<file path="config.mk">
export PLATFORM = ihp-sg13g2
export DESIGN_NAME = if_id_queue_flat
export DESIGN_NICKNAME = d
export VERILOG_FILES = /design/src/rtl/if_id_queue_pkg.sv /design/src/rtl/if_id_queue_if.sv /design/src/rtl/if_id_queue_ptr.sv /design/src/rtl/if_id_queue.sv /design/src/flat_wrapper.sv
export SDC_FILE = /design/constraint.sdc
export NUM_CORES = 1
export LEC_CHECK = 0
export BUFFER_PORTS_ARGS = -buffer_cell sg13g2_buf_4
export CAP_MARGIN = 20
export CELL_PAD_IN_SITES_DETAIL_PLACEMENT = 1
export CELL_PAD_IN_SITES_GLOBAL_PLACEMENT = 1
export CORE_ASPECT_RATIO = 1.25
export CORE_MARGIN = 30
export CORE_UTILIZATION = 40
export DETAILED_ROUTE_END_ITERATION = 16
export HOLD_SLACK_MARGIN = 0.03
export PLACE_DENSITY = 0.72
export SETUP_SLACK_MARGIN = 0.05
export SLEW_MARGIN = 5
export SYNTH_ARGS = -nofsm -noshare
export SYNTH_HDL_FRONTEND = slang
export SYNTH_SLANG_ARGS = --single-unit
</file>
<file path="constraint.sdc">
create_clock -name CLK -period 2.7 [get_ports CLK]
set_input_delay 0.54 -clock CLK [delete_from_list [all_inputs] [get_ports CLK]]
set_output_delay 0.54 -clock CLK [all_outputs]
set_load 0.05 [all_outputs]
</file>
<file path="src/rtl/if_id_queue_pkg.sv">
// if_id_queue_pkg: shared types and defaults for the elastic IF/ID queue.
package if_id_queue_pkg;
    localparam int WORD_W = 32;
    localparam int IF_ID_DEPTH = 4;
    typedef logic [WORD_W-1:0] word_t;
    typedef struct packed {
        word_t imemload;
        word_t pcp4;
    } if_id_entry_t;
endpackage

</file>
<file path="src/rtl/if_id_queue_if.sv">
// if_id_queue_if: fetch/decode handshake bundle for the IF/ID queue.
interface if_id_queue_if #(
    parameter int DATA_W = 32,
    parameter int PC_W = 32,
    parameter int DEPTH = 4
);
    logic flush;
    logic hold;
    logic in_valid;
    logic in_ready;
    logic [DATA_W-1:0] imemload_in;
    logic [PC_W-1:0] pcp4_in;
    logic out_valid;
    logic out_ready;
    logic [DATA_W-1:0] imemload_out;
    logic [PC_W-1:0] pcp4_out;
    logic [$clog2(DEPTH+1)-1:0] count;
    modport slave (
        input flush, hold, in_valid, imemload_in, pcp4_in, out_ready,
        output in_ready, out_valid, imemload_out, pcp4_out, count
    );
    modport master (
        output flush, hold, in_valid, imemload_in, pcp4_in, out_ready,
        input in_ready, out_valid, imemload_out, pcp4_out, count
    );
    modport fetch (
        output in_valid, imemload_in, pcp4_in,
        input in_ready, flush, hold
    );
    modport decode (
        output out_ready,
        input out_valid, imemload_out, pcp4_out, flush, hold
    );
endinterface

</file>
<file path="src/rtl/if_id_queue_ptr.sv">
// if_id_queue_ptr: mod-DEPTH pointer; DEPTH is a power of two so it wraps naturally.
module if_id_queue_ptr #(
    parameter int DEPTH = 4
) (
    input  logic CLK,
    input  logic RST,
    input  logic inc,
    input  logic clr,
    output logic [$clog2(DEPTH)-1:0] ptr
);
    localparam int W = $clog2(DEPTH);
    always_ff @(posedge CLK or posedge RST)
        if (RST) ptr <= '0;
        else if (clr) ptr <= '0;
        else if (inc) ptr <= ptr + W'(1);
endmodule

</file>
<file path="src/rtl/if_id_queue.sv">
// if_id_queue: DEPTH-entry circular buffer of {instruction, PC+4} between fetch and decode.
module if_id_queue
    import if_id_queue_pkg::*;
#(
    parameter int DATA_W = WORD_W,
    parameter int PC_W = WORD_W,
    parameter int DEPTH = IF_ID_DEPTH,
    parameter logic [DATA_W-1:0] NOP_WORD = '0
) (
    input logic CLK,
    input logic RST,
    if_id_queue_if.slave q
);
    localparam int AW = $clog2(DEPTH);
    localparam int CW = $clog2(DEPTH+1);
    typedef struct packed {
        logic [DATA_W-1:0] imemload;
        logic [PC_W-1:0] pcp4;
    } entry_t;
    entry_t mem [DEPTH];
    logic [AW-1:0] wr_ptr, rd_ptr;
    logic [CW-1:0] count;
    logic push, pop;
    // in_ready ignores a same-cycle pop to keep the ready path short
    always_comb begin
        q.in_ready = (count < CW'(DEPTH)) && !q.hold;
        q.out_valid = count != '0;
        push = q.in_valid && q.in_ready && !q.flush;
        pop = q.out_valid && q.out_ready && !q.hold && !q.flush;
        q.imemload_out = q.out_valid ? mem[rd_ptr].imemload : NOP_WORD;
        q.pcp4_out = q.out_valid ? mem[rd_ptr].pcp4 : '0;
        q.count = count;
    end
    always_ff @(posedge CLK or posedge RST)
        if (RST) count <= '0;
        else if (q.flush) count <= '0;
        else count <= count + CW'(push) - CW'(pop);
    // storage is left stale on flush; output masking hides it
    always_ff @(posedge CLK)
        if (push) mem[wr_ptr] <= {q.imemload_in, q.pcp4_in};
    if_id_queue_ptr #(.DEPTH(DEPTH)) u_wr (.CLK(CLK), .RST(RST), .inc(push), .clr(q.flush), .ptr(wr_ptr));
    if_id_queue_ptr #(.DEPTH(DEPTH)) u_rd (.CLK(CLK), .RST(RST), .inc(pop), .clr(q.flush), .ptr(rd_ptr));
endmodule
</file>
<file path="src/flat_wrapper.sv">
// flat-port wrapper written by rule: the top's interface ports become plain ports
module if_id_queue_flat import if_id_queue_pkg::*;
#(
    parameter int DATA_W = WORD_W,
    parameter int PC_W = WORD_W,
    parameter int DEPTH = IF_ID_DEPTH,
    parameter logic [DATA_W-1:0] NOP_WORD = '0
)
  (CLK, RST, q_flush, q_hold, q_in_valid, q_imemload_in, q_pcp4_in, q_out_ready, q_in_ready, q_out_valid, q_imemload_out, q_pcp4_out, q_count);
  if_id_queue_if #(.DATA_W(DATA_W), .PC_W(PC_W), .DEPTH(DEPTH)) q_i ();
  input logic CLK;
  input logic RST;
  input wire logic [$bits(q_i.flush)-1:0] q_flush;
  input wire logic [$bits(q_i.hold)-1:0] q_hold;
  input wire logic [$bits(q_i.in_valid)-1:0] q_in_valid;
  input wire logic [$bits(q_i.imemload_in)-1:0] q_imemload_in;
  input wire logic [$bits(q_i.pcp4_in)-1:0] q_pcp4_in;
  input wire logic [$bits(q_i.out_ready)-1:0] q_out_ready;
  output wire logic [$bits(q_i.in_ready)-1:0] q_in_ready;
  output wire logic [$bits(q_i.out_valid)-1:0] q_out_valid;
  output wire logic [$bits(q_i.imemload_out)-1:0] q_imemload_out;
  output wire logic [$bits(q_i.pcp4_out)-1:0] q_pcp4_out;
  output wire logic [$bits(q_i.count)-1:0] q_count;
  assign q_i.flush = q_flush;
  assign q_i.hold = q_hold;
  assign q_i.in_valid = q_in_valid;
  assign q_i.imemload_in = q_imemload_in;
  assign q_i.pcp4_in = q_pcp4_in;
  assign q_i.out_ready = q_out_ready;
  assign q_in_ready = q_i.in_ready;
  assign q_out_valid = q_i.out_valid;
  assign q_imemload_out = q_i.imemload_out;
  assign q_pcp4_out = q_i.pcp4_out;
  assign q_count = q_i.count;
  if_id_queue #(.DATA_W(DATA_W), .PC_W(PC_W), .DEPTH(DEPTH), .NOP_WORD(NOP_WORD)) u_core (.CLK(CLK), .RST(RST), .q(q_i));
endmodule
</file>
==> metrics.yaml, run 1 <==
htree_num_levels: 3
synthFlopType: "dfrbpq_1"
routedWlPerCell_microns: 33.51
synthToLayoutAreaGrowth_pct: 23.22
grt_pass1_vias: 8218
via_per_inst: 5.626
leakagePower_nw: 1830
worstPathMaxFanout: 8
fin_skew_ps: 6.740
wl_metal3_mm: 18.30
crit_type: "flop to primary output"
cts_resized: 0
slowest_stage: "buf_1"
ir_drop_mv: 9.398
crit_required_ps: 2160
dr_total_vias: 6897
worstMarginPinSlew_ps: 447.3
wl_metal4_microns: 201
crit_path_max_incr_delay_ps: 440
overflow: 0
antenna_found_initial: 0
fin_nets: 1290
ant_nets: 0
drc_errors: 0
crit_path_cell_trace: "buf_1, mux4_1, and2_1, buf_4"
cts_root_buf: "buf_8"
end_kind: "primary output"
pre_cts_slack_ps: 750.8
clkSlewWorstSetupHoldPaths_ps: 30
cp.arrival_ps: 1660
wl_metal2_mm: 22.59
clock_path_buffers: 3
final_common_cell: "dfrbpq_1"
final_cell_mix: "263 x dfrbpq_1, 256 x mux2_1, 256 x tiehi, 139 x buf_4, 69 x buf_1"
slew_headroom_pct: 82.16
firstDrtPassIters: 4
diodes: 0
rsz0062_at_grt: "false"
numCtsBuffers: 42
instances_no_fill: 1226
setup_viol: 0
power_density_nw_per_um2: 401.9
hold_viol: 0
power_mw: 11.09
row_count: 69
synth_seq_cells: 263
grt_pass1_wl_mm: 62.40
crit_family: "buffers and inverters"
drv_fanout: 0
hp-class: "flop to flop"
grt_start_max_net_pins: 9
drv_cap: 0
drtIter0Drc: 251
yosysUniqueCellTypes: 30
period_share_pct: 81.58
synthCells: 757
grt_usage_pct: 6.179
n_tap_cell: 0
cts_tree: "done"
yosys_warnings: 1
fill_cells: 3265
dieHeight_microns: 324.5
core_sq_um: 55090
status: "completed"
clkLatencyLatePin_ps: 310
syn_area_sq_um: 22390
max_freq_mhz: 454.0
fin_ws_ps: 497.3
drt_wl_total_mm: 41.09
place_hpwl_mm: 31.51
dieArea_sq_um: 88150
synth.avg_cell_area_sq_um: 29.58
clock-sinks: 263
fin_setup_tns_ps: 0
startpoint_type: "flop"
die_w_microns: 271.6
placed_area_sq_um: 25560
yosysSeqAreaShare_pct: 57.54
initial_core_util_pct: 40.65
cts_setup_buffers: 0
cp_num_buf_inv: 2
io_pins: 139
final_area_sq_um: 27590
min_period_ps: 2203
ctsHoldBuffers: 0
drv_slew: 0
layout-drive-gt1-share_pct: 16.72
gp_congestion: 0.5061
io_buffers: 138
dpl.cell_count: 1176
## per-layer routing
metal   GRT usage (%)  part of all wire (%)  up-vias
Metal1              -                     -     3721
Metal2          15.21                    55     3149
Metal3          9.974                    45       27
Metal4              0                  0.49        0
Metal5              0                     0        -
## where the power goes
| group | switching (mW) | internal (mW) |
|---|---|---|
| clock network | 1.18 | 2.39 |
| registers | 0.222 | 6.15 |
| logic | 0.460 | 0.688 |
## Yosys cell counts, types with 2 or more instances
master    instances  area (sq um)
buf_4             8         116.1
nor3_1            5         45.36
o21ai_1           2         18.14
nand2b_1          4         36.29
buf_8            10         235.9
a21oi_1           2         18.14
and2_1           65         589.7
nor2b_1           3         27.22
mux4_1           64          2439
buf_16           18         816.5
nor4_1            3         32.66
nand3_1           4         36.29
dfrbpq_1        263         12880
nor2_1            7         50.80
mux2_1          256          4645
xor2_1            2         29.03
buf_1            13         94.35
nand3b_1          2         25.40
inv_1             6         32.66
buf_2             9         81.65
a221oi_1          2         29.03
## metrics by stage
stage               hold WS [ps]  utilization (%)
CTS                        319.0            50.09
detailed placement         309.3            46.40
global placement           307.8            46.40
global route               323.2            50.09
floorplan                  298.6                -
finish                     315.1            50.09
## state kept, by name, indices dropped and copies added (netlist names)
signal	flops
u_core.u_rd.ptr	2
u_core.q.count	3
u_core.u_wr.ptr	2
u_core.mem	256
## path summary, 6_finish.rpt
path	slack, ps	cells past startpoint	start	to
min	320	1	u_core.mem[1][62]$_DFFE_PP_	u_core.mem[1][62]$_DFFE_PP_
max	500	4	u_core.u_rd.ptr[0]$_DFFE_PP0P_	q_pcp4_out[24]
min reg2reg	320	1	u_core.mem[1][62]$_DFFE_PP_	u_core.mem[1][62]$_DFFE_PP_
max in group asynchronous	2070	2	RST	u_core.u_rd.ptr[1]$_DFFE_PP0P_
min in group asynchronous	610	2	RST	u_core.q.count[0]$_DFF_PP0_
max reg2reg	1160	6	u_core.q.count[2]$_DFF_PP0_	u_core.mem[2][48]$_DFFE_PP_
## cell families after synthesis
family          share of synthesized area (%)
compound gates                         0.3402
xor+xnor                               0.1945
buf+inv                                 6.150
flops                                   57.54
mux                                     31.63
other cells                           0.03241
simple gates                            4.108
## layout make-up
class                           count  area, sq um  share of cell area [%]
Clock buffer                       49         2027                   7.346
Clock inverter                      1        5.443                 0.01973
Sequential cell                   263        12880                   46.70
Tie cell                          256         1858                   6.734
Inverter                            6        32.66                  0.1184
Multi-Input combinational cell    429         8123                   29.44
Timing Repair Buffer              222         2660                   9.641
Power figures use the tool's default switching activity.
==> inputs of run 2 (changes only) <==
clock period = 2.3 ns   (was 2.7 ns; I/O delays follow)
==> run 2 against run 1 <==
  * Via count down 1.8%
  * Critical path depth is 1 higher
  * Global-route usage is 0.12 points lower
  * Worst hold slack worse by 3.5 ps
  * Combinational power grew 17%
  * Routed wire length is 1.5% lower
  * Cell count increased by 0.57%
  * Clock skew about the same
  * Sequential power is 17% higher
  * Sequential share of layout area shrank 0.061 points
==> metrics.yaml, run 2 (synthesis gave the netlist of run 1 again) <==
worstPathMaxFanout: 8  # unchanged
reg_top3: "u_core.mem x256, u_core.q.count x3"  # unchanged
p_int_mw: 10.83  # was 9.223 mW
io_buffers: 138  # unchanged
max_freq_mhz: 495.5
slew_headroom_pct: 82.69  # was 82.16%
numCtsBuffers: 42  # unchanged
ctsHoldBuffers: 0  # unchanged
final_area_sq_um: 27630  # was 27590 sq um
overflow: 0  # unchanged
drv_fanout: 0  # unchanged
p_sw_mw: 2.194  # was 1.865 mW
period_share_pct: 87.75
hold_viol: 0  # unchanged
fin_nets: 1297  # was 1290
core_sq_um: 55090  # unchanged
largest_register: "u_core.mem"  # unchanged
final_cell_mix: "263 x dfrbpq_1, 256 x mux2_1, 256 x tiehi, 139 x buf_4, 80 x buf_1"  # was 263 x dfrbpq_1, 256 x mux2_1, 256 x tiehi, 139 x buf_4, 69 x buf_1
fill_cells: 3249  # was 3265
worstMarginPinSlew_ps: 434.1  # was 447.3 ps
row_count: 69  # unchanged
min_period_ps: 2018
setup_viol: 0  # unchanged
drtIter0Drc: 218  # was 251
clkLatencyLatePin_ps: 300  # was 310 ps
leakagePower_nw: 1831  # was 1830 nW
grt_usage_pct: 6.064  # was 6.179%
crit_type: "flop to primary output"  # unchanged
initial_core_util_pct: 40.65  # unchanged
routedWlPerCell_microns: 32.82  # was 33.51 microns
dieArea_sq_um: 88150  # unchanged
layout-drive-gt1-share_pct: 16.38  # was 16.72%
synthToLayoutAreaGrowth_pct: 23.38  # was 23.22%
die_w_microns: 271.6  # unchanged
largest_reg_flops: 256  # unchanged
swShare_pct: 16.85  # was 16.82%
firstDrtPassIters: 4  # unchanged
gp_congestion: 0.5071  # was 0.5061
hp-class: "input pin to flop"  # was flop to flop
via_per_inst: 5.494  # was 5.626
end_kind: "primary output"  # unchanged
ir_drop_mv: 3.927  # was 9.398 mV
dr_total_vias: 6774  # was 6897
htree_num_levels: 3  # unchanged
clkSlewWorstSetupHoldPaths_ps: 30  # about the same
n_tap_cell: 0  # unchanged
cts_tree: "done"  # unchanged
power_density_nw_per_um2: 471.4  # was 401.9 nW/um^2
drv_slew: 0  # unchanged
status: "completed"  # unchanged
cts_root_buf: "buf_8"  # unchanged
fin_setup_tns_ps: 0  # unchanged
multi_input_area_sq_um: 8130  # was 8123 sq um
drc_errors: 0  # unchanged
seqCellArea_sq_um: 12880  # unchanged
cp.arrival_ps: 1560  # was 1660 ps
diodes: 0  # unchanged
ant_nets: 0  # unchanged
placed_area_sq_um: 25580  # was 25560 sq um
crit_required_ps: 1840  # was 2160 ps
final_common_cell: "dfrbpq_1"  # unchanged
drv_cap: 0  # unchanged
startpoint_type: "flop"  # unchanged
power_mw: 13.02  # was 11.09 mW
clock_path_buffers: 3  # unchanged
io_pins: 139  # unchanged
seqPwrFrac_pct: 57.4  # about the same
dieHeight_microns: 324.5  # unchanged
clkPwrFrac_pct: 32.2  # about the same
grt_start_max_net_pins: 9  # unchanged
clock-sinks: 263  # unchanged
antenna_found_initial: 0  # unchanged
fin_skew_ps: 6.272  # was 6.740 ps
place_hpwl_mm: 31.74  # was 31.51 mm
pre_cts_slack_ps: 427.8  # was 750.8 ps
grt_pass1_vias: 8081  # was 8218
power_frac_comb_pct: 10.4  # about the same
rsz0062_at_grt: "false"  # unchanged
drt_wl_total_mm: 40.47  # was 41.09 mm
fin_ws_ps: 281.7  # was 497.3 ps
grt_pass1_wl_mm: 61.37  # was 62.40 mm
hold-worst-slack_ps: 311.6  # was 315.1 ps
run 2: cell count changes in the layout (fill, tap and decap cells not counted), sizes merged:
cell	delta
buf	+7
run 2: path summary, 6_finish.rpt:
kind,startpoint,to,slack (ps),cells past startpoint
max in group asynchronous,RST,u_core.u_rd.ptr[1]$_DFFE_PP0P_,1730,2
hold / removal,q_flush,u_core.q.count[1]$_DFF_PP0_,310,2
min in group asynchronous,RST,u_core.q.count[0]$_DFF_PP0_,540,2
hold reg to reg,u_core.mem[3][54]$_DFFE_PP_,u_core.mem[3][54]$_DFFE_PP_,310,1
setup reg to reg,u_core.q.count[2]$_DFF_PP0_,u_core.mem[1][24]$_DFFE_PP_,810,6
setup / recovery,u_core.u_rd.ptr[0]$_DFFE_PP0P_,q_imemload_out[15],280,5
run 2: per-layer routing:
metal	track usage, %	wire, microns
Metal5	0	0
Metal4	0.07689	171
Metal3	9.653	17760
Metal2	15.02	22530
run 2: power groups by stage:
stage | Clock [mW] | Combinational (mW) | Sequential [mW]
6_report | 4.19 | 1.35 | 7.48
5_1_grt | 4.42 | 1.47 | 7.54
4_1_cts | 4.25 | 1.37 | 7.49
3_5_place_dp | 0 | 1.36 | 7.54
3_3_place_gp | 0 | 1.34 | 7.52
2_1_floorplan | 0 | 1.02 | 7.42
run 2: stage by stage:
stage          util [%]  instances
6_report          50.15       1233
5_1_grt           50.15       1233
4_1_cts           50.14       1233
3_5_place_dp      46.45       1183
3_3_place_gp      46.45       1183
2_1_floorplan         -       1012
run 2: cell type report:
class / instances / area share (%)
Clock inverter: 1 / 0.01970
Clock buffer: 49 / 7.336
Inverter: 6 / 0.1182
Sequential cell: 263 / 46.64
Tie cell: 256 / 6.725
Timing Repair Buffer: 229 / 9.733
Multi-Input combinational cell: 429 / 29.43
run 2: timing repair:
item                       4_1_cts  5_1_grt
setup buffers                    0        0
gates resized for setup          0        2
setup endpoints to repair        0       39
run 2: worst max-delay path, cell delays in order, from the launching register on:
cell and delay (ps):
dfrbpq_1 230, buf_2 190, buf_1 320, mux4_1 320, and2_1 90, buf_4 110
==> inputs of run 3 (changes only) <==
--- a/config.mk
+++ b/config.mk
@@ -7,4 +7,5 @@
 export LEC_CHECK = 0
+export ABC_AREA = 1
 export BUFFER_PORTS_ARGS = -buffer_cell sg13g2_buf_4
-export CAP_MARGIN = 20
+export CAP_MARGIN = 5
 export CELL_PAD_IN_SITES_DETAIL_PLACEMENT = 1
@@ -16,3 +17,3 @@
 export HOLD_SLACK_MARGIN = 0.03
-export PLACE_DENSITY = 0.72
+export PLACE_DENSITY = 0.76
 export SETUP_SLACK_MARGIN = 0.05
--- a/constraint.sdc
+++ b/constraint.sdc
@@ -3,2 +3,2 @@
 set_output_delay 0.46 -clock CLK [all_outputs]
-set_load 0.05 [all_outputs]
+set_load 0.01 [all_outputs]
==> run 3 against run 2 <==
  * Non-clock buffer count grew 86
  * Synthesized area grew 4.3%
  * Largest power group unchanged
  * Core utilization shrank 0.075 points
  * Die area grew 3.4%
==> metrics.yaml, run 3 <==
dr_total_vias: 10690  # was 6774
cts_root_buf: "buf_8"  # unchanged
routedWlPerCell_microns: 25.68  # was 32.82 microns
cp.arrival_ps: 1600  # was 1560 ps
reg_top3: "u_core.mem x256, u_core.q.count x3"  # unchanged
setup_viol: 0  # unchanged
fin_skew_ps: 6.113  # was 6.272 ps
dieHeight_microns: 330.1  # was 324.5 microns
wl_metal3_mm: 20.01  # was 17.76 mm
final_common_cell: "o21ai_1"  # was dfrbpq_1
fin_setup_tns_ps: 0  # unchanged
gp_congestion: 0.5143  # was 0.5071
grt_pass1_vias: 11290  # was 8081
power_density_nw_per_um2: 438.4  # was 471.4 nW/um^2
diodes: 0  # unchanged
yosysSeqAreaShare_pct: 55.19  # was 57.54%
initial_core_util_pct: 40.36  # was 40.65%
grt_pass1_wl_mm: 77.52  # was 61.37 mm
clkLatencyLatePin_ps: 300  # about the same
synth_top_area_share_pct: 55.19  # was 57.54%
drtIter0Drc: 448  # was 218
place_hpwl_mm: 39.33  # was 31.74 mm
synthFlopType: "dfrbpq_1"  # unchanged
io_buffers: 138  # unchanged
ir_drop_mv: 15.24  # was 3.927 mV
yosysTopAreaCell: "dfrbpq_1"  # unchanged
dpl.cell_count: 1908  # was 1183
largest_reg_flops: 256  # unchanged
rsz0062_at_grt: "true"  # was false
grt_usage_pct: 7.165  # was 6.064%
drc_errors: 0  # unchanged
overflow: 0  # unchanged
io_pins: 139  # unchanged
synth.avg_cell_area_sq_um: 16.12  # was 29.58 sq um
min_period_ps: 2060  # was 2018 ps
ant_nets: 0  # unchanged
status: "completed"  # unchanged
synth_most_common_cell: "o21ai_1"  # was dfrbpq_1
synth_commonest_cells: "323 x o21ai_1, 267 x nand2_1, 263 x dfrbpq_1"  # was 263 x dfrbpq_1, 256 x mux2_1, 65 x and2_1
crit_type: "flop to primary output"  # unchanged
synth_seq_cells: 263  # unchanged
hold_viol: 0  # unchanged
die_w_microns: 276.1  # was 271.6 microns
synth_area_leaders: "dfrbpq_1 55%, o21ai_1 13%, nand2_1 8.3%, a21oi_1 5.1%, nand2b_1 5.0%"  # was dfrbpq_1 58%, mux2_1 21%, mux4_1 11%, buf_16 3.6%, and2_1 2.6%
leakagePower_nw: 1787  # was 1831 nW
grt_start_max_net_pins: 9  # unchanged
worstPathMaxFanout: 8  # unchanged
synthToLayoutAreaGrowth_pct: 24.08  # was 23.38%
ctsHoldBuffers: 0  # unchanged
clkSlewWorstSetupHoldPaths_ps: 30  # about the same
period_share_pct: 89.57  # was 87.75%
wl_metal2_mm: 29.54  # was 22.53 mm
instances_no_fill: 1958  # was 1233
hp-class: "flop to flop"  # was input pin to flop
yosys_warnings: 1  # unchanged
fin_nets: 2022  # was 1297
antenna_found_initial: 0  # unchanged
crit_required_ps: 1840  # about the same
end_kind: "primary output"  # unchanged
startpoint_type: "flop"  # unchanged
htree_num_levels: 3  # unchanged
row_count: 71  # was 69
yosysUniqueCellTypes: 20  # was 30
cts_tree: "done"  # unchanged
drv_cap: 0  # unchanged
core_sq_um: 57840  # was 55090 sq um
synthCells: 1448  # was 757
n_tap_cell: 0  # unchanged
drt_wl_total_mm: 50.28  # was 40.47 mm
via_per_inst: 5.458  # was 5.494
syn_area_sq_um: 23340  # was 22390 sq um
worstMarginPinSlew_ps: 426.5  # was 434.1 ps
numCtsBuffers: 42  # unchanged
slew_headroom_pct: 82.99  # was 82.69%
max_freq_mhz: 485.4  # was 495.5 MHz
firstDrtPassIters: 5  # was 4
layout-drive-gt1-share_pct: 11.34  # was 16.38%
drv_fanout: 0  # unchanged
clock-sinks: 263  # unchanged
dieArea_sq_um: 91130  # was 88150 sq um
drv_slew: 0  # unchanged
clock_path_buffers: 3  # unchanged
final_cell_mix: "323 x o21ai_1, 267 x nand2_1, 263 x dfrbpq_1, 256 x tiehi, 149 x buf_1"  # was 263 x dfrbpq_1, 256 x mux2_1, 256 x tiehi, 139 x buf_4, 80 x buf_1
largest_register: "u_core.mem"  # unchanged
wl_metal4_microns: 696  # was 171 microns
run 3: cell types whose count changed after synthesis, moves of 15 or more:
cell / previous run / this run
a21oi_1: 2 / 131
and2_1: 65 / 0
buf_1: 13 / 30
buf_16: 18 / 0
buf_2: 9 / 24
buf_8: 10 / 49
inv_1: 6 / 140
mux2_1: 256 / 0
mux4_1: 64 / 0
nand2_1: 1 / 267
nand2b_1: 4 / 128
nand3_1: 4 / 70
o21ai_1: 2 / 323
run 3: per-stage QoR:
step	power [mW]	area (sq um)	hold slack [ps]	util [%]	setup WS, ps
3_3_place_gp	8.452	26930	274.7	46.55	523.9
3_5_place_dp	8.517	26930	279.6	46.55	441.1
4_1_cts	12.76	28960	280.6	50.06	113.1
5_1_grt	13.10	28970	271.0	50.08	46.76
2_1_floorplan	8.074	25190	264.5	-	1000
6_report	12.70	28970	283.7	50.08	239.9
run 3: cells by family (layout without fill, tap and decap cells):
group	Yosys count	after routing	share of synthesized area [%]
buf+inv	251	506	10.56
other cells	1	256	0.03109
compound gates	454	454	17.64
simple gates	478	478	16.51
xor+xnor	1	1	0.06218
flops	263	263	55.19
run 3: report_power, final:
group          switching, mW  internal (mW)
Sequential             0.217           7.11
Clock                   1.42           2.80
Combinational          0.582          0.568
Total                   2.22           10.5
run 3: cell type report:
| type | instances | area, sq um |
|---|---|---|
| fillers | 3980 | 28880 |
| flip-flops and latches | 263 | 12880 |
| multi-input cells | 933 | 7991 |
| repair buffers | 315 | 3426 |
| clock buffers | 49 | 2027 |
| tie cells | 256 | 1858 |
| inverters | 141 | 774.7 |
| clock inverters | 1 | 5.443 |
run 3: final timing paths:
| kind | cells after the start | endpoint | slack [ps] | start |
|---|---|---|---|---|
| setup / recovery | 7 | q_pcp4_out[30] | 240 | u_core.u_rd.ptr[0]$_DFFE_PP0P_ |
| hold / removal | 2 | u_core.mem[0][45]$_DFFE_PP_ | 280 | u_core.mem[0][45]$_DFFE_PP_ |
| setup reg to reg | 8 | u_core.mem[1][28]$_DFFE_PP_ | 780 | u_core.q.count[2]$_DFF_PP0_ |
| hold reg to reg | 2 | u_core.mem[0][45]$_DFFE_PP_ | 280 | u_core.mem[0][45]$_DFFE_PP_ |
| max in group asynchronous | 2 | u_core.u_wr.ptr[1]$_DFFE_PP0P_ | 1720 | RST |
| min in group asynchronous | 2 | u_core.q.count[2]$_DFF_PP0_ | 560 | RST |
run 3: layer usage:
metal	part of all wire (%)	vias up	global-route usage (%)
Metal5	0.068	-	0
Metal1	-	5689	-
Metal4	1.4	4	0
Metal3	40	112	10.39
Metal2	59	4882	19.26
run 3: what timing repair did:
action                     CTS  global route
setup endpoints to repair    0            35
resized for setup            0             3
setup buffers                0             0
run 3: worst max-delay path, stage by stage, from the launching register on:
cell	delay, ps
dfrbpq_1	240
buf_1	240
buf_1	230
buf_1	220
nand2b_1	100
nand3_1	50
a21oi_1	90
buf_4	100
